This run uses the ASAP7 PDK with modified .lib files. The gates' delay, capacitance and power values were changed, so the results differ from those of the original ASAP7. The other PDK files (.lef, .gds, wire RC) are unchanged.

`src/rtl/dmem_sb_if.sv`:
```
// Data-bus width encoding and the Wishbone data-bus interface used by dmem_sb.
// The master drives the request fields and the slave returns data_read/ack.
package dmem_sb_pkg;
    typedef enum logic [1:0] {
        eDW_B = 2'd0,
        eDW_H = 2'd1,
        eDW_W = 2'd2
    } dw_e;
endpackage

interface wishbone_if #(
    parameter int XLEN = 32
);
    import dmem_sb_pkg::*;

    logic [XLEN-1:0] addr;
    logic [XLEN-1:0] data_write;
    logic [XLEN-1:0] data_read;
    logic            we;
    logic            stb;
    logic            cyc;
    logic            ack;
    dw_e             width;

    modport master (
        output addr, data_write, we, stb, cyc, width,
        input  data_read, ack
    );

    modport slave (
        input  addr, data_write, we, stb, cyc, width,
        output data_read, ack
    );
endinterface

```
`src/rtl/dmem_sb.sv`:
```
// Data memory port with posted-store buffer; stores retire on enqueue, loads bypass unless same word.
// Load latency: issue the cycle after request, result in the ack cycle. Stalls on full buffer, load wait, fence.
// Optional DMEM_TIMEOUT_EN: abort a bus cycle after TIMEOUT unacked cycles and pulse oBusErr.
module dmem_sb
    import dmem_sb_pkg::*;
#(
    parameter int XLEN     = 32,
    parameter int SB_DEPTH = 4,
    parameter int TIMEOUT  = 255
) (
    input  logic            clk,
    input  logic            nRst,
    input  logic [2:0]      iFunc3,
    input  logic            iEn,
    input  logic            iWrite,
    input  logic            iFence,
    input  logic [XLEN-1:0] iAddr,
    input  logic [XLEN-1:0] iData,
    output logic [XLEN-1:0] oData,
    output logic            oStall,
    output logic            oSbEmpty,
    output logic            oBusErr,
    wishbone_if.master      mem_wb
);
    localparam int PTR_W = $clog2(SB_DEPTH);
    localparam int CNT_W = PTR_W + 1;

    typedef enum logic [1:0] {S_IDLE, S_LOAD, S_STORE} state_e;

    state_e            state_q, state_d;
    logic [PTR_W-1:0]  head_q, head_d, tail_q, tail_d;
    logic [CNT_W-1:0]  count_q, count_d;
    logic [XLEN-1:0]   sb_addr_q [SB_DEPTH];
    logic [XLEN-1:0]   sb_addr_d [SB_DEPTH];
    logic [XLEN-1:0]   sb_data_q [SB_DEPTH];
    logic [XLEN-1:0]   sb_data_d [SB_DEPTH];
    logic [1:0]        sb_f3_q   [SB_DEPTH];
    logic [1:0]        sb_f3_d   [SB_DEPTH];

    logic              cyc_q, cyc_d, stb_q, stb_d, we_q, we_d;
    logic [XLEN-1:0]   bus_addr_q, bus_addr_d, bus_wdata_q, bus_wdata_d;
    dw_e               bus_width_q, bus_width_d;
    logic [2:0]        ld_f3_q, ld_f3_d;
    logic [XLEN-1:0]   odata_q, odata_d;

    logic              load_req, store_req, hazard, full;
    logic              tmo_hit, done, ld_done, st_done, push;
    logic [XLEN-1:0]   ld_data;
    logic [PTR_W-1:0]  nxt_head;

    function automatic dw_e f3_to_dw(input logic [1:0] f);
        case (f)
            2'b00:   return eDW_B;
            2'b01:   return eDW_H;
            default: return eDW_W;
        endcase
    endfunction

    // The bus already returns the addressed lane in the low bits, zero-extended.
    function automatic logic [XLEN-1:0] extend(input logic [2:0] f3, input logic [XLEN-1:0] d);
        case (f3)
            3'b000:  return {{(XLEN-8){d[7]}}, d[7:0]};
            3'b001:  return {{(XLEN-16){d[15]}}, d[15:0]};
            default: return d;
        endcase
    endfunction

    assign load_req  = iEn & ~iWrite;
    assign store_req = iEn & iWrite;
    assign full      = (count_q == CNT_W'(SB_DEPTH));

`ifdef DMEM_TIMEOUT_EN
    localparam int TMO_W = $clog2(TIMEOUT + 1);
    logic [TMO_W-1:0] tmo_q, tmo_d;

    assign tmo_hit = cyc_q & ~mem_wb.ack & (tmo_q == TMO_W'(TIMEOUT - 1));

    always_comb begin
        tmo_d = '0;
        if (cyc_q && !mem_wb.ack && !tmo_hit) tmo_d = tmo_q + TMO_W'(1);
    end

    always_ff @(posedge clk or negedge nRst) begin
        if (!nRst) tmo_q <= '0;
        else       tmo_q <= tmo_d;
    end
`else
    assign tmo_hit = 1'b0;
`endif

    assign done     = cyc_q & (mem_wb.ack | tmo_hit);
    assign ld_done  = (state_q == S_LOAD) & done;
    assign st_done  = (state_q == S_STORE) & done;
    assign push     = store_req & (~full | st_done);
    assign ld_data  = tmo_hit ? '0 : extend(ld_f3_q, mem_wb.data_read);
    assign nxt_head = head_q + PTR_W'(1);

    // Word-granular match against every live entry, walking from head.
    always_comb begin
        logic [PTR_W-1:0] idx;
        hazard = 1'b0;
        for (int k = 0; k < SB_DEPTH; k++) begin
            idx = head_q + PTR_W'(k);
            if ((CNT_W'(k) < count_q) && (sb_addr_q[idx][XLEN-1:2] == iAddr[XLEN-1:2]))
                hazard = 1'b1;
        end
    end

    always_comb begin
        sb_addr_d = sb_addr_q;
        sb_data_d = sb_data_q;
        sb_f3_d   = sb_f3_q;
        if (push) begin
            sb_addr_d[tail_q] = iAddr;
            sb_data_d[tail_q] = iData;
            sb_f3_d[tail_q]   = iFunc3[1:0];
        end
        head_d  = head_q + PTR_W'(st_done);
        tail_d  = tail_q + PTR_W'(push);
        count_d = count_q + CNT_W'(push) - CNT_W'(st_done);
    end

    always_comb begin
        state_d     = state_q;
        cyc_d       = cyc_q;
        stb_d       = stb_q;
        we_d        = we_q;
        bus_addr_d  = bus_addr_q;
        bus_wdata_d = bus_wdata_q;
        bus_width_d = bus_width_q;
        ld_f3_d     = ld_f3_q;
        odata_d     = ld_done ? ld_data : odata_q;
        case (state_q)
            S_IDLE: begin
                if (load_req && !hazard) begin
                    state_d     = S_LOAD;
                    cyc_d       = 1'b1;
                    stb_d       = 1'b1;
                    we_d        = 1'b0;
                    bus_addr_d  = iAddr;
                    bus_width_d = f3_to_dw(iFunc3[1:0]);
                    ld_f3_d     = iFunc3;
                end else if (count_q != '0) begin
                    state_d     = S_STORE;
                    cyc_d       = 1'b1;
                    stb_d       = 1'b1;
                    we_d        = 1'b1;
                    bus_addr_d  = sb_addr_q[head_q];
                    bus_wdata_d = sb_data_q[head_q];
                    bus_width_d = f3_to_dw(sb_f3_q[head_q]);
                end
            end
            S_LOAD: begin
                if (done) begin
                    state_d = S_IDLE;
                    cyc_d   = 1'b0;
                    stb_d   = 1'b0;
                end
            end
            S_STORE: begin
                // Back-to-back drain only from entries already resident; a pending load breaks the burst.
                if (done) begin
                    if (count_q > CNT_W'(1) && !load_req) begin
                        bus_addr_d  = sb_addr_q[nxt_head];
                        bus_wdata_d = sb_data_q[nxt_head];
                        bus_width_d = f3_to_dw(sb_f3_q[nxt_head]);
                    end else begin
                        state_d = S_IDLE;
                        cyc_d   = 1'b0;
                        stb_d   = 1'b0;
                        we_d    = 1'b0;
                    end
                end
            end
            default: begin
                state_d = S_IDLE;
                cyc_d   = 1'b0;
                stb_d   = 1'b0;
                we_d    = 1'b0;
            end
        endcase
    end

    always_ff @(posedge clk or negedge nRst) begin
        if (!nRst) begin
            state_q     <= S_IDLE;
            head_q      <= '0;
            tail_q      <= '0;
            count_q     <= '0;
            cyc_q       <= 1'b0;
            stb_q       <= 1'b0;
            we_q        <= 1'b0;
            bus_addr_q  <= '0;
            bus_wdata_q <= '0;
            bus_width_q <= eDW_W;
            ld_f3_q     <= 3'b010;
            odata_q     <= '0;
            for (int i = 0; i < SB_DEPTH; i++) begin
                sb_addr_q[i] <= '0;
                sb_data_q[i] <= '0;
                sb_f3_q[i]   <= '0;
            end
        end else begin
            state_q     <= state_d;
            head_q      <= head_d;
            tail_q      <= tail_d;
            count_q     <= count_d;
            cyc_q       <= cyc_d;
            stb_q       <= stb_d;
            we_q        <= we_d;
            bus_addr_q  <= bus_addr_d;
            bus_wdata_q <= bus_wdata_d;
            bus_width_q <= bus_width_d;
            ld_f3_q     <= ld_f3_d;
            odata_q     <= odata_d;
            sb_addr_q   <= sb_addr_d;
            sb_data_q   <= sb_data_d;
            sb_f3_q     <= sb_f3_d;
        end
    end

    assign oStall   = (load_req & ~ld_done)
                    | (store_req & full & ~st_done)
                    | (iFence & ~((count_q == '0) & (state_q == S_IDLE)));
    assign oData    = odata_d;
    assign oSbEmpty = (count_q == '0) & (state_q != S_STORE);
    assign oBusErr  = tmo_hit;

    assign mem_wb.cyc        = cyc_q;
    assign mem_wb.stb        = stb_q;
    assign mem_wb.we         = we_q;
    assign mem_wb.addr       = bus_addr_q;
    assign mem_wb.data_write = bus_wdata_q;
    assign mem_wb.width      = bus_width_q;
endmodule

```
`src/flat_wrapper.sv`:
```
// flat-port wrapper written by rule: the top's interface ports become plain ports
module dmem_sb_flat import dmem_sb_pkg::*;
#(
    parameter int XLEN     = 32,
    parameter int SB_DEPTH = 4,
    parameter int TIMEOUT  = 255
)
  (clk, nRst, iFunc3, iEn, iWrite, iFence, iAddr, iData, oData, oStall, oSbEmpty, oBusErr, mem_wb_addr, mem_wb_data_write, mem_wb_we, mem_wb_stb, mem_wb_cyc, mem_wb_width, mem_wb_data_read, mem_wb_ack);
  wishbone_if #(.XLEN(XLEN)) mem_wb_i ();
  input  logic clk;
  input  logic nRst;
  input  logic [2:0] iFunc3;
  input  logic iEn;
  input  logic iWrite;
  input  logic iFence;
  input  logic [XLEN-1:0] iAddr;
  input  logic [XLEN-1:0] iData;
  output logic [XLEN-1:0] oData;
  output logic oStall;
  output logic oSbEmpty;
  output logic oBusErr;
  output wire logic [$bits(mem_wb_i.addr)-1:0] mem_wb_addr;
  output wire logic [$bits(mem_wb_i.data_write)-1:0] mem_wb_data_write;
  output wire logic [$bits(mem_wb_i.we)-1:0] mem_wb_we;
  output wire logic [$bits(mem_wb_i.stb)-1:0] mem_wb_stb;
  output wire logic [$bits(mem_wb_i.cyc)-1:0] mem_wb_cyc;
  output wire logic [$bits(mem_wb_i.width)-1:0] mem_wb_width;
  input wire logic [$bits(mem_wb_i.data_read)-1:0] mem_wb_data_read;
  input wire logic [$bits(mem_wb_i.ack)-1:0] mem_wb_ack;
  assign mem_wb_addr = mem_wb_i.addr;
  assign mem_wb_data_write = mem_wb_i.data_write;
  assign mem_wb_we = mem_wb_i.we;
  assign mem_wb_stb = mem_wb_i.stb;
  assign mem_wb_cyc = mem_wb_i.cyc;
  assign mem_wb_width = mem_wb_i.width;
  assign mem_wb_i.data_read = mem_wb_data_read;
  assign mem_wb_i.ack = mem_wb_ack;
  dmem_sb #(.XLEN(XLEN), .SB_DEPTH(SB_DEPTH), .TIMEOUT(TIMEOUT)) u_core (.clk(clk), .nRst(nRst), .iFunc3(iFunc3), .iEn(iEn), .iWrite(iWrite), .iFence(iFence), .iAddr(iAddr), .iData(iData), .oData(oData), .oStall(oStall), .oSbEmpty(oSbEmpty), .oBusErr(oBusErr), .mem_wb(mem_wb_i));
endmodule
```
`config.mk`:
```
export PLATFORM = asap7
export DESIGN_NAME = dmem_sb_flat
export DESIGN_NICKNAME = d
export VERILOG_FILES = /design/src/rtl/dmem_sb_if.sv /design/src/rtl/dmem_sb.sv /design/src/flat_wrapper.sv
export SDC_FILE = /design/constraint.sdc
export NUM_CORES = 1
export LEC_CHECK = 0
export BUFFER_PORTS_ARGS = -buffer_cell BUFx4_ASAP7_75t_R
export CORE_ASPECT_RATIO = 1.75
export CORE_UTILIZATION = 45
export CORNER = TC
export CTS_CLUSTER_DIAMETER = 30
export CTS_CLUSTER_SIZE = 24
export DETAILED_ROUTE_END_ITERATION = 6
export GPL_TIMING_DRIVEN = 0
export HOLD_SLACK_MARGIN = 10.0
export PLACE_DENSITY = 0.6
export REMOVE_ABC_BUFFERS = 1
export SYNTH_ARGS = -nofsm -noshare
export SYNTH_HDL_FRONTEND = slang
export SYNTH_SLANG_ARGS = --single-unit
export TC_NLDM_LIB_FILES = /design/modified/asap7sc7p5t_AO_RVT_TT_nldm_211120.lib /design/modified/asap7sc7p5t_INVBUF_RVT_TT_nldm_220122.lib /design/modified/asap7sc7p5t_OA_RVT_TT_nldm_211120.lib /design/modified/asap7sc7p5t_SIMPLE_RVT_TT_nldm_211120.lib /design/modified/asap7sc7p5t_SEQ_RVT_TT_nldm_220123.lib
```
`constraint.sdc`:
```
# times in ps, capacitances in fF
create_clock -name clk -period 430 [get_ports clk]
set_clock_uncertainty 15 [all_clocks]
set_input_delay 21.5 -clock clk [delete_from_list [all_inputs] [get_ports clk]]
set_output_delay 21.5 -clock clk [all_outputs]
set_load 0.5 [all_outputs]
```
`asap7_excerpts/config.mk`:
```
# Excerpt of asap7/config.mk
# The design's config.mk overrides what is set with ?=.
export DONT_USE_CELLS          = *x1p*_ASAP7* *xp*_ASAP7*
export DONT_USE_CELLS          += SDF* ICG*
export IO_PLACER_H             ?= M4
export IO_PLACER_V             ?= M5
export MIN_ROUTING_LAYER       ?= M2
export MIN_CLK_ROUTING_LAYER   ?= M4
export MAX_ROUTING_LAYER       ?= M7
```
`asap7_excerpts/tech.lef`:
```
# Excerpt of asap7/lef/asap7_tech_1x_201209.lef
LAYER M1
  TYPE ROUTING ;
  DIRECTION VERTICAL ;
  PITCH 0.036 ;
  WIDTH 0.018 ;
END M1
LAYER M2
  TYPE ROUTING ;
  DIRECTION HORIZONTAL ;
  WIDTH 0.018 ;
  PITCH 0.045 0.036 ;
END M2
LAYER M3
  TYPE ROUTING ;
  DIRECTION VERTICAL ;
  PITCH 0.036 ;
  WIDTH 0.018 ;
END M3
LAYER M4
  TYPE ROUTING ;
  DIRECTION HORIZONTAL ;
  PITCH 0.048 ;
  WIDTH 0.024 ;
END M4
LAYER M5
  TYPE ROUTING ;
  DIRECTION VERTICAL ;
  PITCH 0.048 ;
  WIDTH 0.024 ;
END M5
LAYER M6
  TYPE ROUTING ;
  DIRECTION HORIZONTAL ;
  PITCH 0.064 ;
  WIDTH 0.032 ;
END M6
LAYER M7
  TYPE ROUTING ;
  DIRECTION VERTICAL ;
  PITCH 0.064 ;
  WIDTH 0.032 ;
  TYPE ROUTING ;
  DIRECTION VERTICAL ;
END M7
# Excerpt of asap7/lef/asap7sc7p5t_28_R_1x_220121a.lef
SITE asap7sc7p5t
  CLASS CORE ;
  SIZE 0.054 BY 0.270 ;
END asap7sc7p5t
```
`asap7_excerpts/setRC.tcl`:
```
# Excerpt of asap7/setRC.tcl
# Resistance in kohm and capacitance in fF, per um of wire. Final timing uses extracted values instead.
set_layer_rc -layer M2 -resistance 4.62311E-02 -capacitance 1.84542E-01
set_layer_rc -layer M3 -resistance 3.63251E-02 -capacitance 1.53955E-01
set_layer_rc -layer M4 -resistance 2.03083E-02 -capacitance 1.89434E-01
set_layer_rc -layer M5 -resistance 1.93005E-02 -capacitance 1.71593E-01
set_layer_rc -layer M6 -resistance 1.18619E-02 -capacitance 1.76146E-01
set_layer_rc -layer M7 -resistance 1.25311E-02 -capacitance 1.47030E-01
set_wire_rc -signal -resistance 3.23151E-02 -capacitance 1.73323E-01
set_wire_rc -clock -resistance 5.13971E-02 -capacitance 1.44549E-01
```
`asap7_excerpts/modified/cells.lib`:
```
/* Modified .lib (not the original ASAP7 values) */
/* An excerpt, not the whole library; the values are the modified ones that the flow read. It holds,
   for a selection of cell families, the type with the most total area after synthesis (run 1). Some
   cells of the worst setup path after layout (run 1) are included. Delay tables are given for some
   arcs of that path, cut to the rows and columns near its slews and loads. Where several tables fit
   an arc's edges, the slowest sets its delay; tables that set no delay on this path are left out.
   The other tables are samples, cut to their first index points. All files have the units and
   conditions of the first. Other cells, attributes and tables are omitted. */
/* /design/modified/asap7sc7p5t_AO_RVT_TT_nldm_211120.lib (modified) */
library (asap7sc7p5t_AO_RVT_TT_nldm_211120) {
  delay_model : table_lookup;
  capacitive_load_unit (1,ff);
  leakage_power_unit : "1pW";
  time_unit : "1ps";
  voltage_unit : "1V";
  input_threshold_pct_fall : 50;
  input_threshold_pct_rise : 50;
  nom_voltage : 0.7;
  output_threshold_pct_fall : 50;
  output_threshold_pct_rise : 50;
  slew_lower_threshold_pct_fall : 10;
  slew_lower_threshold_pct_rise : 10;
  slew_upper_threshold_pct_fall : 90;
  slew_upper_threshold_pct_rise : 90;
  lu_table_template (delay_template_7x7_x1) {
    variable_1 : input_net_transition;
    variable_2 : total_output_net_capacitance;
  }
  power_lut_template (power_template_7x7_x1) {
    variable_1 : input_transition_time;
    variable_2 : total_output_net_capacitance;
  }
  cell (AO21x1_ASAP7_75t_R) {
    area : 0.08748;
    leakage_power () {
      value : 121.333;
    }
    pin (Y) {
      direction : output;
      function : "(A1 * A2) + (B)";
      timing () {
        related_pin : "B";
        timing_sense : positive_unate;
        timing_type : combinational;
        when : "(!A1 * A2)";
        cell_fall (delay_template_7x7_x1) {
          index_1 ("10, 20");
          index_2 ("0.72, 1.44, 2.88");
          values ( \
            "15.882, 18.0791, 21.8688", \
            "17.7245, 19.907, 23.703" \
          );
        }
      }
      internal_power () {
        related_pin : "B";
        when : "(!A1 * !A2)";
        rise_power (power_template_7x7_x1) {
          index_1 ("5, 10, 20");
          index_2 ("0.72, 1.44");
          values ( \
            "0.131394, 0.136664", \
            "0.125986, 0.130958", \
            "0.120687, 0.124878" \
          );
        }
      }
    }
    pin (A1) {
      direction : input;
      capacitance : 0.683911;
    }
    pin (A2) {
      direction : input;
      capacitance : 0.701125;
    }
    pin (B) {
      direction : input;
      capacitance : 0.702007;
    }
  }
}
/* /design/modified/asap7sc7p5t_INVBUF_RVT_TT_nldm_220122.lib (modified) */
library (asap7sc7p5t_INVBUF_RVT_TT_nldm_211120) {
  lu_table_template (delay_template_7x7_x1) {
    variable_1 : input_net_transition;
    variable_2 : total_output_net_capacitance;
  }
  cell (BUFx12_ASAP7_75t_R) {
    area : 0.23328;
    pin (Y) {
      direction : output;
      function : "A";
      timing () {
        related_pin : "A";
        timing_sense : positive_unate;
        timing_type : combinational;
        cell_rise (delay_template_7x7_x1) {
          index_1 ("20, 40, 80");
          index_2 ("11.52, 23.04, 46.08");
          values ( \
            "17.7176, 20.639, 25.8277", \
            "21.6427, 24.554, 29.7418", \
            "27.457, 30.4781, 35.72" \
          );
        }
      }
    }
    pin (A) {
      direction : input;
      capacitance : 1.66142;
    }
  }
  cell (BUFx2_ASAP7_75t_R) {
    area : 0.0729;
    leakage_power () {
      value : 189.632;
    }
    pin (Y) {
      direction : output;
      function : "A";
    }
    pin (A) {
      direction : input;
      capacitance : 0.737305;
    }
  }
  cell (INVx1_ASAP7_75t_R) {
    area : 0.04374;
    leakage_power () {
      value : 46.0429;
    }
    pin (Y) {
      direction : output;
      function : "!A";
      timing () {
        related_pin : "A";
        timing_sense : negative_unate;
        timing_type : combinational;
        cell_rise (delay_template_7x7_x1) {
          index_1 ("5, 10, 20");
          index_2 ("0.72, 1.44");
          values ( \
            "4.48965, 6.39681", \
            "5.65458, 7.55034", \
            "7.53558, 9.92459" \
          );
        }
      }
    }
    pin (A) {
      direction : input;
      capacitance : 0.812106;
    }
  }
}
/* /design/modified/asap7sc7p5t_OA_RVT_TT_nldm_211120.lib (modified) */
library (asap7sc7p5t_OA_RVT_TT_nldm_211120) {
  lu_table_template (delay_template_7x7_x1) {
    variable_1 : input_net_transition;
    variable_2 : total_output_net_capacitance;
  }
  cell (OA211x2_ASAP7_75t_R) {
    area : 0.11664;
    leakage_power () {
      value : 175.875;
    }
    pin (Y) {
      direction : output;
      function : "(A1 * B * C) + (A2 * B * C)";
      timing () {
        related_pin : "A1";
        timing_sense : positive_unate;
        timing_type : combinational;
        cell_rise (delay_template_7x7_x1) {
          index_1 ("5, 10, 20");
          index_2 ("1.44, 2.88, 5.76");
          values ( \
            "17.9739, 20.8344, 25.6102", \
            "18.9366, 21.8007, 26.5709", \
            "21.0513, 23.905, 28.6611" \
          );
        }
      }
    }
    pin (A1) {
      direction : input;
      capacitance : 0.678448;
    }
    pin (A2) {
      direction : input;
      capacitance : 0.718502;
    }
    pin (B) {
      direction : input;
      capacitance : 0.547399;
    }
    pin (C) {
      direction : input;
      capacitance : 0.562191;
    }
  }
}
/* /design/modified/asap7sc7p5t_SIMPLE_RVT_TT_nldm_211120.lib (modified) */
library (asap7sc7p5t_SIMPLE_RVT_TT_nldm_211120) {
  lu_table_template (delay_template_7x7_x1) {
    variable_1 : input_net_transition;
    variable_2 : total_output_net_capacitance;
  }
  power_lut_template (power_template_7x7_x1) {
    variable_1 : input_transition_time;
    variable_2 : total_output_net_capacitance;
  }
  cell (AND2x2_ASAP7_75t_R) {
    area : 0.08748;
    leakage_power () {
      value : 259.13;
    }
    pin (Y) {
      direction : output;
      function : "(A * B)";
    }
    pin (A) {
      direction : input;
      capacitance : 0.541325;
    }
    pin (B) {
      direction : input;
      capacitance : 0.589481;
    }
  }
  cell (AND3x2_ASAP7_75t_R) {
    area : 0.10206;
    pin (Y) {
      direction : output;
      function : "(A * B * C)";
      timing () {
        related_pin : "C";
        timing_sense : positive_unate;
        timing_type : combinational;
        cell_rise (delay_template_7x7_x1) {
          index_1 ("10, 20");
          index_2 ("11.52, 23.04");
          values ( \
            "32.3591, 46.5408", \
            "33.4293, 47.6095" \
          );
        }
      }
    }
    pin (A) {
      direction : input;
      capacitance : 0.661313;
    }
    pin (B) {
      direction : input;
      capacitance : 0.616902;
    }
    pin (C) {
      direction : input;
      capacitance : 0.654208;
    }
  }
  cell (FAx1_ASAP7_75t_R) {
    area : 0.20412;
    leakage_power () {
      value : 275.846;
    }
    pin (CON) {
      direction : output;
      function : "(!A * !B) + (!A * !CI) + (!B * !CI)";
      timing () {
        related_pin : "A";
        timing_sense : negative_unate;
        timing_type : combinational;
        cell_rise (delay_template_7x7_x1) {
          index_1 ("5, 10, 20");
          index_2 ("0.72, 1.44");
          values ( \
            "10.2975, 13.3183", \
            "11.1553, 14.2048", \
            "12.6901, 15.7359" \
          );
        }
      }
    }
    pin (SN) {
      direction : output;
      function : "(A * B * !CI) + (A * !B * CI) + (!A * B * CI) + (!A * !B * !CI)";
    }
    pin (A) {
      direction : input;
      capacitance : 2.4664;
    }
    pin (B) {
      direction : input;
      capacitance : 2.69556;
    }
    pin (CI) {
      direction : input;
      capacitance : 2.01752;
    }
  }
  cell (NAND2x1_ASAP7_75t_R) {
    area : 0.08748;
    leakage_power () {
      value : 140.503;
    }
    pin (Y) {
      direction : output;
      function : "(!A) + (!B)";
      timing () {
        related_pin : "A";
        timing_sense : negative_unate;
        timing_type : combinational;
        cell_rise (delay_template_7x7_x1) {
          index_1 ("5, 10, 20");
          index_2 ("0.72, 1.44");
          values ( \
            "8.71676, 11.2067", \
            "10.1577, 12.7294", \
            "13.2306, 15.7538" \
          );
        }
      }
    }
    pin (A) {
      direction : input;
      capacitance : 1.03969;
    }
    pin (B) {
      direction : input;
      capacitance : 1.03985;
    }
  }
  cell (NOR2x1_ASAP7_75t_R) {
    area : 0.08748;
    leakage_power () {
      value : 70.574;
    }
    pin (Y) {
      direction : output;
      function : "(!A * !B)";
      timing () {
        related_pin : "B";
        timing_sense : negative_unate;
        timing_type : combinational;
        cell_fall (delay_template_7x7_x1) {
          index_1 ("10, 20, 40");
          index_2 ("0.72, 1.44");
          values ( \
            "6.88628, 8.77169", \
            "8.8784, 11.2739", \
            "11.6115, 14.8765" \
          );
        }
      }
      internal_power () {
        related_pin : "B";
        rise_power (power_template_7x7_x1) {
          index_1 ("5, 10, 20");
          index_2 ("0.72, 1.44");
          values ( \
            "0.250889, 0.255806", \
            "0.242935, 0.250501", \
            "0.237474, 0.241505" \
          );
        }
      }
    }
    pin (A) {
      direction : input;
      capacitance : 1.43194;
    }
    pin (B) {
      direction : input;
      capacitance : 1.45457;
    }
  }
  cell (OR2x2_ASAP7_75t_R) {
    area : 0.08748;
    leakage_power () {
      value : 240.298;
    }
    pin (Y) {
      direction : output;
      function : "(A) + (B)";
    }
    pin (A) {
      direction : input;
      capacitance : 0.60806;
    }
    pin (B) {
      direction : input;
      capacitance : 0.624917;
    }
  }
  cell (OR3x1_ASAP7_75t_R) {
    area : 0.08748;
    pin (Y) {
      direction : output;
      function : "(A) + (B) + (C)";
      timing () {
        related_pin : "B";
        timing_sense : positive_unate;
        timing_type : combinational;
        cell_rise (delay_template_7x7_x1) {
          index_1 ("10, 20, 40");
          index_2 ("1.44, 2.88");
          values ( \
            "12.4838, 16.3967", \
            "14.5298, 18.4525", \
            "17.332, 21.2907" \
          );
        }
      }
    }
    pin (A) {
      direction : input;
      capacitance : 0.709811;
    }
    pin (B) {
      direction : input;
      capacitance : 0.663674;
    }
    pin (C) {
      direction : input;
      capacitance : 0.664018;
    }
  }
  cell (TIEHIx1_ASAP7_75t_R) {
    area : 0.04374;
    leakage_power () {
      value : 1.2451;
    }
    pin (H) {
      direction : output;
      function : "1";
    }
  }
  cell (XNOR2x2_ASAP7_75t_R) {
    area : 0.16038;
    leakage_power () {
      value : 264.921;
    }
    pin (Y) {
      direction : output;
      function : "(A * B) + (!A * !B)";
      timing () {
        related_pin : "A";
        timing_sense : positive_unate;
        timing_type : combinational;
        when : "B";
        cell_rise (delay_template_7x7_x1) {
          index_1 ("5, 10");
          index_2 ("1.44, 2.88");
          values ( \
            "15.194, 17.7582", \
            "15.9951, 18.559" \
          );
        }
      }
    }
    pin (A) {
      direction : input;
      capacitance : 1.31308;
    }
    pin (B) {
      direction : input;
      capacitance : 1.26947;
    }
  }
}
/* /design/modified/asap7sc7p5t_SEQ_RVT_TT_nldm_220123.lib (modified) */
library (asap7sc7p5t_SEQ_RVT_TT_nldm_220123) {
  lu_table_template (delay_template_7x7) {
    variable_1 : input_net_transition;
    variable_2 : total_output_net_capacitance;
  }
  power_lut_template (passive_power_template_7x1) {
    variable_1 : input_transition_time;
  }
  cell (DFFASRHQNx1_ASAP7_75t_R) {
    area : 0.37908;
    leakage_power () {
      value : 297.212;
    }
    pin (QN) {
      direction : output;
      function : "IQN";
      timing () {
        related_pin : "CLK";
        timing_sense : non_unate;
        timing_type : rising_edge;
        cell_rise (delay_template_7x7) {
          index_1 ("10, 20, 40");
          index_2 ("11.52, 23.04");
          values ( \
            "53.6097, 77.0712", \
            "55.333, 78.7149", \
            "58.1655, 81.6275" \
          );
        }
      }
    }
    pin (CLK) {
      direction : input;
      capacitance : 0.698977;
      internal_power () {
        when : "(!D * !RESETN * !SETN * !QN)";
        rise_power (passive_power_template_7x1) {
          index_1 ("5, 10, 20");
          values ( \
            "0.445913, 0.44106, 0.432911" \
          );
        }
      }
    }
    pin (D) {
      direction : input;
      capacitance : 0.848135;
    }
    pin (RESETN) {
      direction : input;
      capacitance : 1.11708;
    }
    pin (SETN) {
      direction : input;
      capacitance : 1.62997;
    }
    ff (IQN,IQNN) {
      clear : "!SETN";
      clocked_on : "CLK";
      next_state : "!D";
      preset : "!RESETN";
    }
  }
}
```
The following results are with the modified .lib, not the original.
# ---- The excerpt's cells in the synthesized netlist (run 1)
# cell count total_area_um2
set synth_cell_usage {}
lappend synth_cell_usage {DFFASRHQNx1 376 142.534}
lappend synth_cell_usage {AO21x1 454 39.716}
lappend synth_cell_usage {NOR2x1 264 23.095}
lappend synth_cell_usage {OA211x2 178 20.762}
lappend synth_cell_usage {BUFx2 215 15.674}
lappend synth_cell_usage {AND2x2 167 14.609}
lappend synth_cell_usage {NAND2x1 164 14.347}
lappend synth_cell_usage {XNOR2x2 88 14.113}
lappend synth_cell_usage {INVx1 195 8.529}
lappend synth_cell_usage {OR2x2 34 2.974}
lappend synth_cell_usage {OR3x1 24 2.100}
lappend synth_cell_usage {FAx1 1 0.204}
lappend synth_cell_usage {TIEHIx1 1 0.044}
lappend synth_cell_usage {{other types (32)} 591 75.962}
lappend synth_cell_usage {{all cells} 2752 374.662}

# ---- Slew, load and delay along the final worst setup path (run 1)
# With extracted wires. A load is pins plus wire; the timer also models wire resistance, so a delay can differ from the table's value at that load.
dict set report layout_path_start {
  path_kind {reg-to-reg}
  launch_clk_at_ps 57.0
}
# cell arc edges input_wire_delay_ps in_slew_ps fanout load_fF cell_delay_ps out_arrival_ps
set layout_path_arcs {}
lappend layout_path_arcs {DFFASRHQNx1 CLK->QN rise->rise 0.0 17.8 14 21.37 72.8 129.8}
lappend layout_path_arcs {AND2x6 A->Y rise->rise 1.9 106.5 56 70.07 42.3 174.1}
lappend layout_path_arcs {AND2x2 B->Y rise->rise 6.2 77.9 4 5.02 26.7 207.0}
lappend layout_path_arcs {OR3x1 B->Y rise->rise 0.5 17.9 2 2.05 15.6 223.1}
lappend layout_path_arcs {AND3x1 C->Y rise->rise 0.3 14.9 2 1.95 18.9 242.3}
lappend layout_path_arcs {BUFx2 A->Y rise->rise 0.2 14.4 3 3.24 14.5 257.1}
lappend layout_path_arcs {AND3x2 C->Y rise->rise 0.3 11.3 16 22.67 44.3 301.7}
lappend layout_path_arcs {BUFx12 A->Y rise->rise 2.5 69.6 18 23.61 25.1 329.2}
lappend layout_path_arcs {BUFx8 A->Y rise->rise 12.0 41.1 12 16.85 23.7 364.9}
lappend layout_path_arcs {BUFx12 A->Y rise->rise 3.5 20.2 17 23.11 18.0 386.5}
lappend layout_path_arcs {BUFx12 A->Y rise->rise 6.6 26.0 17 22.82 19.1 412.1}
lappend layout_path_arcs {BUFx6f A->Y rise->rise 6.7 26.5 14 18.32 17.8 436.6}
lappend layout_path_arcs {NOR2x1 B->Y rise->fall 4.0 23.9 1 0.91 10.1 450.6}
lappend layout_path_arcs {AO21x1 B->Y fall->fall 0.1 11.0 1 0.99 16.8 467.6}
dict set report layout_capture {
  arrival_time_ps 467.7
  required_ps 465.8
  setup_slack_ps -1.9
}

The following results are with the modified .lib, not the original.
==> summary.md, run 1 <==
| Metric | Value |
|---|---|
| Status | complete, but fails checks |
| Failing checks | slew limit, setup timing |
| Slew Viols, Final | 6 |
| Wire length on M2 | around 3700 um |
| Detail Route Antenna Nets | 0 |
| CP bufs+invs | 6 |
| Area added between synthesis and finish | 29.12% |
| Leakage | 442.7 nW |
| H-tree depth | 1 |
| Number of I/O pins | around 210 |
| Final WS setup | -1.897 ps |
| Post-Syn Instances | ~2,800 |
| # port buffers | 207 |
| CTS root buffer | BUFx8 |
| Row count | 141 |
| CP required | between 400 and 500 ps |
| Crit. End Element | register |
| Layout cell share with drive strength beyond 1 | a little over two fifths |
| CTS Buffer Depth | 3 |
| Max-capacitance violation count | 0 |
| Vias per cell | ~8 |
| Pin count of the biggest net entering global routing | 98 |
| Ranking of synthesized cells by area | DFFASRHQNx1 38%, AO21x1 11%, NOR2x1 6.2% |
| Synth top cells by count | 454 x AO21x1, 376 x DFFASRHQNx1, 264 x NOR2x1 |
| Post-DP HPWL | 7606 um |
| Clk sinks | around 380 |
| Core area | roughly 830 um^2 |
| Vias in the first global route | 29,400 |
| Yosys reg bits | 376 |
| Synth top area share | 38.04% |
| First-pass GRT wire length | between 15,000 and 20,000 um |
| Drt pass-1 iters | 5 |
| Die Height | ~40 um |
| Post-layout min period | between 400 and 500 ps |
| Most common cell in the netlist | AO21x1 |
| Drc violations | 0 |
| Num CTS Buffers | 19 |
| Drt wl/cell | slightly below 3 um |
| Synth async-reset ratio | 100.0% |
| Clock latency on the worst-skew pair | approximately 64 ps |
| Multi-input combinational cell area | 205.8 um^2 |
| Final period util | 100.4% |
| Final TNS setup | -4.161 ps |
| DR top layer | M7 |
| Initial core utilization | between 40% and 50% |
| Clk slew on worst S/H paths | 33 ps |
| Power Total | about 0.012 W |
| Final setup fails | 7 |
| Layout net count | around 4,000 |
| Setup crit start kind | register |
| Crit-path max cell delay | roughly 73 ps |
| Slew @ Worst Pin | 322.9 ps |
| CP Class | reg2reg |
| ANT cells | 0 |
| Die width | 23.81 um |
| Fin util | around 58% |
| Unique masters post-synth | 45 |
| Peak VDD IR | around 11,000 uV |
| M3 Wirelength | roughly 6700 um |
| Worst min path class | in2reg |
| Final wirelength | about 12,000 um |
| Max Fclk | between 2000 and 2500 MHz |
| Syn_area_per_cell | 0.1361 um^2 |
| Ys Warns | 1 |
| Critical Path Slowest Stage Cell | DFFASRHQNx1 |
| Total grt overflow | 0 |
| Crit path DAT | ~470 ps |
| Vias | roughly 32,000 |
| Critical-path cell list | AND2x6, AND2x2, OR3x1, AND3x1, BUFx2, AND3x2, BUFx12, BUFx8, BUFx12, BUFx12, BUFx6f, NOR2x1, AO21x1 |
| DRT iter0 DRCs | slightly below 800 |
| TritonCTS clock tree | built |
| CP top delay family | simple AND/OR/NAND/NOR gates |
| Yosys top cell by area | DFFASRHQNx1 |
| M4 wire len | ~1100 um |
| Pwr Density | ~25,000 nW/um^2 |
| Main synth FF type | DFFASRHQNx1 |
| Post-Syn Area | roughly 370 um^2 |
| All-Layer GR Usage | approximately 15% |
| RD Place Congestion | between 0.6 and 0.7 |
| Worst-path fanout max | 56 |
| Relative max-transition margin | -0.9036% |
| Sequential area share after synthesis | a little under two fifths |
| Fillers | roughly 4,300 |
| Most used cell, CP | BUFx12 |
| Hold Fails Final Rpt | 0 |
| Register area | approximately 140 um^2 |
| DIE AREA | roughly 960 um^2 |
metrics by stage:
step                cells  area [um^2]  hold WS, ps  setup slack (ps)
global placement     3373        401.5        15.35             -1538
floorplan            2884        372.1       -7.100             -1056
CTS                  4121        480.3        10.32            0.2882
global route         4147        483.8        10.17           -0.4439
finish               4147        483.8        10.93            -1.897
detailed placement   3445        419.4        10.16            -318.2
report_power, final:
| group | switching, W | internal (W) |
|---|---|---|
| registers | 0.000562 | 0.00304 |
| logic | 0.00362 | 0.00429 |
| clock network | 0.000472 | 0.000323 |
logic make-up after synthesis:
group	share of synthesized area (%)
compound gates	31.12
xor+xnor	4.537
other cells	0.02335
flops	38.04
buf+inv	7.363
fa+ha+maj	0.05448
simple gates	18.85
timing repair:
item,4_1_cts,5_1_grt
gates resized for setup,85,13
pin swaps,47,24
cloned,30,4
setup buffers,89,23
setup endpoints to repair,304,106
hold endpoints to repair,554,2
hold buffers,542,1
path summary, 6_finish.rpt:
path	endpoint	cells after the start	slack [ps]	start
setup / recovery	u_core.sb_data_q[63]	13	-2	u_core.state_q[0]
hold / removal	u_core.sb_addr_q[63]	6	11	iAddr[31]
setup reg to reg	u_core.sb_data_q[63]	13	-2	u_core.state_q[0]
hold reg to reg	u_core.mem_wb.data_write[24]	1	17	u_core.mem_wb.data_write[24]
max in group asynchronous	u_core.sb_addr_q[46]	10	150	nRst
min in group asynchronous	u_core.sb_data_q[56]	7	18	nRst
registers in the layout, summed over array words and instances (netlist names):
signal and flops:
u_core.state_q 2, u_core.sb_f3_q 8, u_core.sb_data_q 128, u_core.mem_wb.width 2, u_core.count_q 3, u_core.tail_q 2, u_core.ld_f3_q 3, u_core.mem_wb.data_write 32
u_core.head_q 2, u_core.mem_wb.addr 32, u_core.mem_wb.we 1, u_core.mem_wb.cyc 1, u_core.odata_q 32, u_core.sb_addr_q 128
cells in the final DEF, fill, tap and decap left out, drive strengths merged, types with 18 or more instances in the layout:
cell / count
AO221: 20
AOI211: 28
INV: 199
OA211: 178
AND3: 55
OR2: 34
OA22: 21
NAND2: 165
XNOR2: 88
NOR2: 264
OA222: 34
OAI21: 29
DFFASRHQN: 376
AOI21: 96
AOI22: 32
TIEHI: 376
XOR2: 18
AND2: 167
BUF: 973
OR3: 24
AO21: 455
OA21: 96
per-layer routing:
layer / track usage, % / vias up
M4: 2.297 / 325
M2: 29.50 / 18250
M7: 0 / -
M3: 34.86 / 2327
M1: - / 11420
M5: 5.372 / 6
M6: 0 / 2
cell type report:
type                    instances  area share (%)
flip-flops and latches        376           29.46
repair buffers                954           19.60
well taps                     282           1.700
clock inverters                 1         0.07233
tie cells                     377           3.409
repair inverters                4         0.09645
multi-input cells            1937           42.54
clock buffers                  19           1.169
inverters                     197           1.947
worst register-to-register path, delay by kind of cell (launching register included):
family	cells	stage delay, ps
AND/OR/NAND/NOR	6	171
buffers and inverters	6	150
AO/OA/AOI/OAI	1	17
flip-flops	1	73
Power figures use the tool's default switching activity.
==> inputs of run 2 (changes only) <==
- CAP_MARGIN: not set -> 5
- CORE_ASPECT_RATIO: 1.75 -> 0.75
- CTS_BUF_LIST: not set -> BUFx8_ASAP7_75t_R BUFx16f_ASAP7_75t_R
The following results are with the modified .lib, not the original.
==> run 2 against run 1 <==
  * The run still ends with slew limit, setup timing unresolved
  * Count of clock-buffer cells in the layout stayed put
  * Worst hold slack better by 0.85 ps
  * First-iteration DRC count rose by 0.39%
  * Core utilization grew 0.19 points
==> summary.md, run 2 (synthesized netlist as in run 1, its figures left out) <==
| Metric | Value |
|---|---|
| Core area | 826.3 um^2 |
| Relative max-transition margin | -6.078% |
| Sw Ratio | 37.76% |
| Vias in the first global route | 28,240 |
| Sequential share of power | 29.2% |
| RD Place Congestion | a little over 0.6 |
| Total grt overflow | 0 |
| Die Height | 26.99 um |
| H-tree depth | 1 |
| TritonCTS clock tree | built |
| Post-DP HPWL | about 7300 um |
| Switch Pwr | around 0.0047 W |
| Crit. Startpoint | u_core.head_q[1] |
| Reg2Reg Capture Point | u_core.mem_wb.addr[2] |
| Setup crit start kind | register |
| Flop2flop setup slack | -13 ps |
| Crit path DAT | around 470 ps |
| Hold Slack | ~12 ps |
| Commonest non-fill, non-tap cell in the layout | BUFx2 |
| Post-layout min period | around 440 ps |
| Clock share of power | roughly 6.4% |
| Detail Route Antenna Nets | 0 |
| Final WS setup | -13.03 ps |
| Clk sinks | roughly 380 |
| R2R depth | 18 |
| Worst min path class | in2reg |
| Largest registers | u_core.sb_addr_q (128), u_core.sb_data_q (128) |
| Failing checks | slew limit, setup timing |
| CTS root buffer | BUFx8 |
| Power Total | about 0.012 W |
| Final period util | 103.0% |
| Combinational power share | 64.4% |
| Initial core utilization | 45.34% |
| Num CTS Buffers | 19 |
| CTS Buffer Depth | 3 |
| Final wirelength | ~12,000 um |
| Max-capacitance violation count | 0 |
| Layout cell share with drive strength beyond 1 | between 40% and 50% |
| First-pass GRT wire length | 16,890 um |
| Setup crit end | u_core.mem_wb.addr[2] |
| Drt wl/cell | roughly 3 um |
| Max Fclk | 2257 MHz |
| Drt pass-1 iters | 4 |
| ANT cells | 0 |
| Pin count of the biggest net entering global routing | about 100 |
| Clk slew on worst S/H paths | roughly 30 ps |
| DRT iter0 DRCs | just under 800 |
| Internal | a little under 0.008 W |
| Slew @ Worst Pin | about 340 ps |
| Hold Fails Final Rpt | 0 |
| Clock latency on the worst-skew pair | between 60 and 70 ps |
| Number of I/O pins | approximately 210 |
| Vias per cell | between 7 and 8 |
| Crit. End Element | register |
| Status | complete, but fails checks |
| RSZ-0062 raised after global routing | yes |
| Hold Startpoint | iAddr[9] |
| # port buffers | roughly 210 |
| CP Class | reg2reg |
| Worst-path fanout max | 9 |
| CP required | around 460 ps |
| Area added between synthesis and finish | 29.20% |
| Row count | 92 |
| Final setup fails | 38 |
| Die width | between 30 and 40 um |
| Reg-to-Reg Start | u_core.head_q[1] |
| Layout net count | 3,968 |
| Vias | between 30,000 and 40,000 |
| Peak VDD IR | about 7000 uV |
| Drc violations | 0 |
| Slew Viols, Final | 23 |
| All-Layer GR Usage | between 10% and 20% |
| Most frequent cells in the layout | 534 x BUFx2, 441 x AO21x1, 376 x DFFASRHQNx1, 376 x TIEHIx1, 264 x NOR2x1 |
| DIE AREA | 953.2 um^2 |
| Pwr Density | 25,550 nW/um^2 |
| Leakage | 446.9 nW |
==> run 2: changes by cell type in the layout (fill, tap and decap cells not counted), sizes merged <==
cell / delta
BUF: -3
AOI21: -1
==> run 2: area by class of cell <==
cell class / count / area [um^2]
fill: 4314 / 342.2
multi-input combinational: 1936 / 206.4
sequential: 376 / 142.5
timing repair buffer: 951 / 95.99
tie: 377 / 16.49
inverter: 197 / 9.419
tap: 231 / 6.736
clock buffer: 19 / 5.657
timing repair inverter: 4 / 0.4666
clock inverter: 1 / 0.3499
==> run 2: worst max-delay path, stage by stage, from the launching register on <==
cell,delay [ps]
DFFASRHQNx1,39
BUFx12,19
BUFx6f,11
BUFx16f,11
CKINVDCx16,7
BUFx12f,9
BUFx24,13
AOI21x1,18
AO32x1,23
OR5x1,29
OR5x1,39
OR3x1,25
OA222x2,27
BUFx3,15
BUFx3,11
AO21x2,21
BUFx3,17
OA211x2,33
AOI22x1,11
==> run 2: worst min path at each step <==
stage                            to  slack [ps]  cells past startpoint
2_1_floorplan     u_core.ld_f3_q[1]          -7                      0
3_3_place_gp     u_core.odata_q[29]          15                      1
3_5_place_dp   u_core.sb_data_q[43]          13                      1
4_1_cts        u_core.sb_data_q[67]          10                      6
5_1_grt        u_core.sb_addr_q[64]          11                      6
6_report       u_core.sb_addr_q[73]          12                      6
==> run 2: stage by stage <==
step	instance area [um^2]	setup WS [ps]	TNS [ps]	util (%)	std cells
6_report	484.1	-13.03	-155.4	58.58	4092
5_1_grt	484.1	-14.14	-313.5	58.58	4092
4_1_cts	475.2	-1.098	-1.098	57.51	4030
3_5_place_dp	418.2	-284.3	-15405	50.62	3395
3_3_place_gp	400.0	-1570	-192085	48.41	3322
2_1_floorplan	372.1	-1056	-112887	-	2884
==> run 2: layer usage <==
layer / wire length, um / track usage (%) / part of all wire, % / vias up
M7: 0 / 0 / 0 / -
M6: 0 / 0 / 0 / 0
M5: 249 / 1.497 / 2.1 / 0
M4: 1852 / 4.207 / 16 / 236
M3: 5529 / 27.99 / 46 / 2788
M2: 4302 / 36.13 / 36 / 18290
M1: - / - / - / 11410
==> run 2: what timing repair did <==
item,CTS,global route
setup endpoints to repair,164,98
endpoints found under the hold margin,489,2
cloned,26,12
setup buffers,58,56
resized for setup,73,55
hold buffers,531,2
pin swaps,37,50
==> run 2: power by group through the flow <==
stage / Sequential [W] / Combinational (W) / Clock (W)
finish: 0.00361 / 0.00796 / 0.000795
global route: 0.00364 / 0.00815 / 0.000828
CTS: 0.00361 / 0.00762 / 0.000798
detailed placement: 0.00365 / 0.00690 / 0
global placement: 0.00379 / 0.00539 / 0
floorplan: 0.00376 / 0.00508 / 0
==> inputs of run 3 (changes only) <==
- BUFFER_PORTS_ARGS: -buffer_cell BUFx4_ASAP7_75t_R -> not set
- DONT_BUFFER_PORTS: not set -> 1
- PLACE_DENSITY: 0.6 -> 0.58
The following results are with the modified .lib, not the original.
==> run 3 against run 2 <==
  * Final cell count fell by 0.73%
  * Worst setup slack better by 11 ps
  * The flow still finishes with violations (slew limit, setup timing)
  * Maximum frequency increased by 2.6%
  * Core utilization is 1.5 points lower
  * Combinational power fell by 4.4%
  * Register-to-register slack better by 11 ps
  * Clock power increased by 1%
==> summary.md, run 3 (synthesized netlist as in run 1, its figures left out) <==
| Metric | Value |
|---|---|
| First-pass GRT wire length | roughly 17,000 um |
| Power Total | between 0.01 and 0.015 W |
| TritonCTS clock tree | built |
| Most used cell, CP | BUFx6f |
| Final setup fails | 2 |
| Area added between synthesis and finish | 25.93% |
| Post-layout min period | around 430 ps |
| Clock latency on the worst-skew pair | roughly 64 ps |
| Peak VDD IR | roughly 8400 uV |
| Crit-path max cell delay | 40 ps |
| Worst min path class | in2async |
| Final period util | 100.4% |
| DRT iter0 DRCs | 951 |
| Vias in the first global route | around 28,000 |
| Vias per cell | slightly above 8 |
| Reg-to-Reg Start | u_core.head_q[1] |
| Detail Route Antenna Nets | 0 |
| CP Class | reg2reg |
| Max Fclk | 2315 MHz |
| Post-DP HPWL | just over 7000 um |
| Setup crit start kind | register |
| Pin count of the biggest net entering global routing | a little over 200 |
| Clk slew on worst S/H paths | roughly 15 ps |
| Crit. Startpoint | u_core.head_q[1] |
| CP bufs+invs | 9 |
| Final instance area | 471.8 um^2 |
| Number of I/O pins | 209 |
| Fin util | a little under three fifths |
| CP required | 462 ps |
| Drt pass-1 iters | 6 |
| Core area | roughly 830 um^2 |
| CTS Buffer Depth | 3 |
| Critical-path cell list | BUFx12, BUFx16f, BUFx12f, BUFx12f, BUFx12f, AND2x2, AOI21x1, NOR3x1, OR5x1, OR5x1, OR3x1, OA222x2, BUFx6f, AO21x2, BUFx6f, BUFx6f, BUFx6f, NAND2x2, OA22x2 |
| CTS root buffer | BUFx8 |
| Num CTS Buffers | 19 |
| Row count | around 90 |
| Clk sinks | 376 |
| Layout net count | 3,937 |
| Slew @ Worst Pin | between 300 and 400 ps |
| Relative max-transition margin | -12.66% |
| Slew Viols, Final | 45 |
| Die width | 35.32 um |
| RD Place Congestion | approximately 0.6 |
| Worst-path fanout max | 15 |
| ANT cells | 0 |
| Pwr Density | 25,490 nW/um^2 |
| Hold Fails Final Rpt | 0 |
| H-tree depth | 1 |
| RSZ-0062 raised after global routing | no |
| Final wirelength | about 12,000 um |
| Max-capacitance violation count | 0 |
| Commonest non-fill, non-tap cell in the layout | BUFx2 |
| Largest registers | u_core.sb_addr_q (128), u_core.sb_data_q (128) |
| Die Height | 26.99 um |
| Status | complete, but fails checks |
| Vias | 33,110 |
| DIE AREA | approximately 950 um^2 |
| Final WS setup | -1.910 ps |
| Final TNS setup | -2.060 ps |
| Failing checks | slew limit, setup timing |
| Critical Path Slowest Stage Cell | DFFASRHQNx1 |
| Total grt overflow | 0 |
| Dpl cell area | between 300 and 400 um^2 |
| Leakage | roughly 420 nW |
| Drt wl/cell | between 3 and 4 um |
| CP top delay family | simple AND/OR/NAND/NOR gates |
| Most frequent cells in the layout | 754 x BUFx2, 446 x AO21x1, 376 x DFFASRHQNx1, 376 x TIEHIx1, 264 x NOR2x1 |
| Initial core utilization | between 40% and 50% |
| # port buffers | 0 |
| Layout cell share with drive strength beyond 1 | between 40% and 50% |
| Pre-CTS setup slack | -320.3 ps |
| Drc violations | 0 |
| All-Layer GR Usage | roughly 14% |
| Crit. End Element | register |
| Crit path DAT | roughly 460 ps |
run 3: area by class of cell:
type	instances	area, um^2
fillers	4245	354.5
multi-input cells	1936	205.4
flip-flops and latches	376	142.5
repair buffers	920	84.40
tie cells	377	16.49
inverters	197	9.419
well taps	231	6.736
clock buffers	19	5.657
clock inverters	2	0.6707
repair inverters	4	0.4666
run 3: worst min-delay path, cell delays in order:
cell	delay, ps
BUFx2	8
BUFx2	9
BUFx2	9
BUFx2	9
BUFx2	12
BUFx24	13
BUFx8	19
run 3: through the flow:
stage	hold slack, ps	cells
detailed placement	15.21	3187
CTS	-33.44	3928
global placement	15.20	3115
floorplan	-7.100	2884
finish	10.48	4062
global route	8.099	4062
run 3: path summary, 6_finish.rpt:
check                                                to  slack (ps)  depth (start not counted)
hold / removal             u_core.mem_wb.data_write[11]          10                          7
hold reg to reg            u_core.mem_wb.data_write[15]          16                          1
max in group asynchronous          u_core.sb_addr_q[77]         189                          9
setup / recovery                 u_core.mem_wb.addr[27]          -2                         19
setup reg to reg                 u_core.mem_wb.addr[27]          -2                         19
min in group clk                      u_core.ld_f3_q[2]          11                          8
run 3: timing repair:
action                                  in CTS  in global routing
cloned                                      20                 10
setup buffers                               48                 26
endpoints found under the hold margin      545                 38
endpoints found under the setup margin     126                 86
hold buffers                               657                 98
pin swaps                                   26                 32
run 3: power by group:
part	total, W	switching, W	internal (W)
Clock	0.000805	0.000480	0.000325
Combinational	0.00761	0.00357	0.00404
Sequential	0.00361	0.000564	0.00305
Total	0.0120	0.00462	0.00741
run 3: per-layer routing:
layer | GRT usage, % | wire [um]
M4 | 5.622 | 1982
M7 | 0 | 0
M3 | 27.98 | 5692
M5 | 1.275 | 200
M2 | 35.92 | 4388
M6 | 0 | 0
